===== src/rtl/pipeline_control.sv =====
// Pipeline hazard control: stall/flush steering, halt tracking and performance counters.
module pipeline_control #(
   parameter int unsigned CNT_W = 32
) (
   input  logic             CLK,
   input  logic             nRST,
   input  logic             ihit,
   input  logic             dhit,
   input  logic             mem_req,
   input  logic             mem_halt,
   input  logic [1:0]       pred,
   input  logic [4:0]       id_rs,
   input  logic [4:0]       id_rt,
   input  logic [4:0]       ex_wsel,
   input  logic             ex_MemRd,
   output logic             pc_en,
   output logic             fetch_en,
   output logic             decode_en,
   output logic             exec_en,
   output logic             mem_en,
   output logic             fetch_flush,
   output logic             decode_flush,
   output logic             exec_flush,
   output logic             halt,
   output logic [CNT_W-1:0] cycle_cnt,
   output logic [CNT_W-1:0] mispred_cnt
);

   localparam logic [1:0] WRONG_PRED = 2'd1;

   typedef enum logic {
      RUN    = 1'b0,
      HALTED = 1'b1
   } state_t;

   state_t state;

   logic dstall;
   logic load_use;
   logic mispred;

   // Hazard decode from the current stage contents
   always_comb begin
      dstall   = mem_req && !dhit;
      load_use = ex_MemRd && (ex_wsel != 5'd0) &&
                 ((ex_wsel == id_rs) || (ex_wsel == id_rt));
      mispred  = (pred == WRONG_PRED);
   end

   // State, halt flag and counters; the transition edge into HALTED still counts as RUN
   always_ff @(posedge CLK or negedge nRST) begin
      if (!nRST) begin
         state       <= RUN;
         halt        <= 1'b0;
         cycle_cnt   <= '0;
         mispred_cnt <= '0;
      end else begin
         case (state)
            RUN: begin
               cycle_cnt <= cycle_cnt + CNT_W'(1);
               if (mispred && !dstall) begin
                  mispred_cnt <= mispred_cnt + CNT_W'(1);
               end
               if (mem_halt && !dstall) begin
                  state <= HALTED;
                  halt  <= 1'b1;
               end
            end
            HALTED: begin
               state <= HALTED;
               halt  <= 1'b1;
            end
            default: begin
               state <= RUN;
               halt  <= 1'b0;
            end
         endcase
      end
   end

   // Latch enables and bubble injection in priority order: halted, dstall, mispredict, load-use, ifetch miss
   always_comb begin
      pc_en        = 1'b0;
      fetch_en     = 1'b0;
      decode_en    = 1'b0;
      exec_en      = 1'b0;
      mem_en       = 1'b0;
      fetch_flush  = 1'b0;
      decode_flush = 1'b0;
      exec_flush   = 1'b0;
      if (state == RUN && !dstall) begin
         pc_en     = 1'b1;
         fetch_en  = 1'b1;
         decode_en = 1'b1;
         exec_en   = 1'b1;
         mem_en    = 1'b1;
         if (mispred) begin
            fetch_flush  = 1'b1;
            decode_flush = 1'b1;
            exec_flush   = 1'b1;
         end else if (load_use) begin
            pc_en        = 1'b0;
            fetch_en     = 1'b0;
            decode_flush = 1'b1;
         end else if (!ihit) begin
            pc_en       = 1'b0;
            fetch_flush = 1'b1;
         end
      end
   end

endmodule


===== config.mk =====
export PLATFORM = ihp-sg13g2
export DESIGN_NAME = pipeline_control
export DESIGN_NICKNAME = d
export VERILOG_FILES = /design/src/rtl/pipeline_control.sv
export SDC_FILE = /design/constraint.sdc
export NUM_CORES = 1
export LEC_CHECK = 0
export ABC_AREA = 0
export BUFFER_PORTS_ARGS = -buffer_cell sg13g2_buf_1
export CORE_MARGIN = 25
export CORE_UTILIZATION = 45
export DETAILED_ROUTE_END_ITERATION = 10
export PLACE_DENSITY = 0.74
export SETUP_SLACK_MARGIN = 0.4
export SLEW_MARGIN = 15
export SYNTH_ARGS = -nofsm -noshare
export SYNTH_HDL_FRONTEND = slang
export SYNTH_SLANG_ARGS = --single-unit

===== constraint.sdc =====
create_clock -name CLK -period 3.5 [get_ports CLK]
set_input_delay 0.875 -clock CLK [delete_from_list [all_inputs] [get_ports CLK]]
set_output_delay 0.875 -clock CLK [all_outputs]
set_load 0.01 [all_outputs]

==> summary.txt <==
Outcome
  – Status: finished, violations left
  – Violated checks: max-fanout violations

STA
  – Fmax: 395 MHz
  – Min Tclk post-route: 2.53 ns
  – RSZ-0062 raised after global routing: no
  – Max-slew violations: 0
  – Setup TNS: 0 ns
  – Max-fanout violation count: 1
  – Final Skew: 0.00347 ns
  – Final hold violation count: 0
  – Actual slew at the worst max-slew pin: 0.403 ns
  – Final critical-path share of the clock period: 72.3%
  – Max_slew headroom: 83.9%
  – # setup viols final: 0

Global route
  – GRT Total Usage: 5.72%
  – Largest net degree at the start of global routing: 17
  – Number of global-route vias before repair: 2432
  – Grt ovf: 0
  – Global-route wire length before repair: 16400 µm
  – Initial antenna violation count: 0

Yosys
  – Sequential-to-total area share from yosys stat: 58.2%
  – Syn_nets: 296
  – Post-synthesis cell area: 5550 µm²
  – Cell count after synthesis: 272
  – Flops & latches, synth: 66
  – Cell taking the most area after synthesis: dfrbpq_1
  – Cell variety after synth: 26
  – Leading register cell type out of synthesis: dfrbpq_1
  – Avg Inst Size Synth: 20.4 µm²
  – Top cell type's share of synthesized area: 58.2%
  – Synth warn: 1
  – Top post-synthesis cells by area: dfrbpq_1 (58%), xnor2_1 (14%), xor2_1 (5.8%), nand4_1 (3.3%), nand2_1 (3.1%)

Worst setup path
  – Critical Path, Cell by Cell: buf_1, xor2_1, nor3_1, a22oi_1, nor2_1, a21o_1, buf_1
  – Critical Path Sink Type: output port
  – Worst path arrival time: 1.65 ns
  – Worst setup endpoint: decode_flush
  – Slowest stage delay, CP: 0.14 ns
  – Critical path class: in2out
  – Startpoint types: input port
  – R2R Path End: cycle_cnt[15]$_DFFE_PN0N_
  – Reg2reg path depth: 6
  – Highest-delay cell along the critical path: a22oi_1
  – Most used cell, CP: buf_1
  – Worst Path Max Fanout: 3
  – Crit Reg-Reg Startpoint: cycle_cnt[0]$_DFFE_PN0N_
  – R2R setup slack: 1.93 ns
  – CP startpoint: ex_wsel[2]
  – CP required: 2.62 ns

Hold path
  – Hold depth: 1
  – Hold Crit Class: reg2reg

Clock tree
  – CTS max path bufs: 2
  – CTS Buf Count: 17
  – Clk slew on worst S/H paths: 0.03 ns
  – Cts hold-fix bufs: 0
  – # Post-CTS Setup Buffers: 0
  – CTS root buffer: buf_4
  – Post-CTS Resized: 0
  – H-tree depth: 4
  – Later-pin clock latency in the skew report: 0.33 ns
  – CTS tree: built
  – Clock sinks: 66

Power
  – Pwr Total: 0.00166 W
  – Leakage power: 341 nW
  – Cell Pwr Density: 246 nW/µm²
  – Max VDD drop: 3130 µV

Floorplanning
  – Die width: 161 µm
  – # rows: 28
  – Core Area: 11700 µm²
  – Die Area: 25900 µm²
  – Num ports: 97
  – Die Span Y: 161 µm
  – Initial core utilization: 47.5%
  – Tapcell count: 0

Layout
  – Area growth from synthesis to layout: 21.6%
  – Final #Nets: 417
  – Share of cells above drive strength 1: 4.69%
  – ANT cells: 0
  – Most frequent cells in the layout: buf_1 (108), dfrbpq_1 (66), xnor2_1 (52), nand2_1 (24), xor2_1 (22)
  – Most common cell after layout, fill and taps aside: buf_1

Drt
  – WL/cell: 25.5 µm
  – Wirelength, routed: 10300 µm
  – Initial DRC Count: 99
  – Vias per inst: 5.41
  – Antenna-violating nets left: 0
  – Vias after detailed routing: 2192
  – Router iterations before antenna repair: 4
  – DRC Markers: 0

Placement
  – RePlAce Congestion: 0.572
  – IO Port Bufs: 96
  – Post-DP HPWL: 8330 µm

Flow run
  – Total of max-cap violations: 0
## metal layers
| metal | up-vias | wire length, µm | track usage [%] |
|---|---|---|---|
| Metal2 | 949 | 5430 | 13.8 |
| Metal4 | 0 | 70 | 0 |
| Metal5 | - | 0 | 0 |
| Metal1 | 1230 | - | - |
| Metal3 | 13 | 4840 | 9.52 |
## stage by stage
stage	utilization (%)	area (µm²)	instances	hold slack, ns	worst slack (ns)
2_1_floorplan	-	5550	272	0.268	1.20
3_3_place_gp	53.8	6280	374	0.267	1.01
3_5_place_dp	53.8	6280	374	0.271	0.962
4_1_cts	57.8	6750	405	0.279	0.961
5_1_grt	57.8	6750	405	0.295	0.898
6_report	57.8	6750	405	0.276	0.971
## final cells by class
class | instances | area [µm²]
inverter | 7 | 38.1
timing repair buffer | 108 | 784
multi-input combinational | 193 | 2230
clock inverter | 14 | 76.2
fill | 642 | 4940
clock buffer | 17 | 392
sequential | 66 | 3230
## cell usage after synthesis (3+ instances only)
master	count
buf_1	3
nand4_1	17
nand2_1	24
dfrbpq_1	66
a21oi_1	3
and4_1	6
nand3_1	19
xnor2_1	52
and2_1	8
nor2_1	10
xor2_1	22
inv_1	7
and3_1	4
nor3_1	9
o21ai_1	3
## cells by family after synthesis
| family | synth area share, % |
|---|---|
| xor+xnor | 19.3 |
| flops | 58.2 |
| buf+inv | 1.67 |
| compound gates | 1.63 |
| simple gates | 19.1 |
## where the power goes
group	switching (W)	total [W]	internal, W
clock network	0.000214	0.000570	0.000356
registers	0.00000861	0.00104	0.00103
logic	0.0000266	0.0000459	0.0000193
## sequential cells by signal, indices dropped and copies added, names as in the netlist
signal       flops
state            1
cycle_cnt       32
halt             1
mispred_cnt     32
## worst max-delay path, delay by kind of cell
kind,cells,cell delay (ns)
buffers and inverters,2,0.18
xor gates and xnor gates,1,0.11
AOI/OAI and AO/OA,2,0.26
and+or+nand+nor,2,0.23
## worst min path at each step
| stage | start | to | slack (ns) |
|---|---|---|---|
| 2_1_floorplan | state$_DFF_PN0_ | cycle_cnt[0]$_DFFE_PN0N_ | 0.27 |
| 3_3_place_gp | mispred_cnt[31]$_DFFE_PN0P_ | mispred_cnt[31]$_DFFE_PN0P_ | 0.27 |
| 3_5_place_dp | mispred_cnt[31]$_DFFE_PN0P_ | mispred_cnt[31]$_DFFE_PN0P_ | 0.27 |
| 4_1_cts | mispred_cnt[31]$_DFFE_PN0P_ | mispred_cnt[31]$_DFFE_PN0P_ | 0.28 |
| 5_1_grt | cycle_cnt[31]$_DFFE_PN0N_ | cycle_cnt[31]$_DFFE_PN0N_ | 0.30 |
| 6_report | mispred_cnt[31]$_DFFE_PN0P_ | mispred_cnt[31]$_DFFE_PN0P_ | 0.28 |
Note: power is estimated with default switching activity, not from simulation.
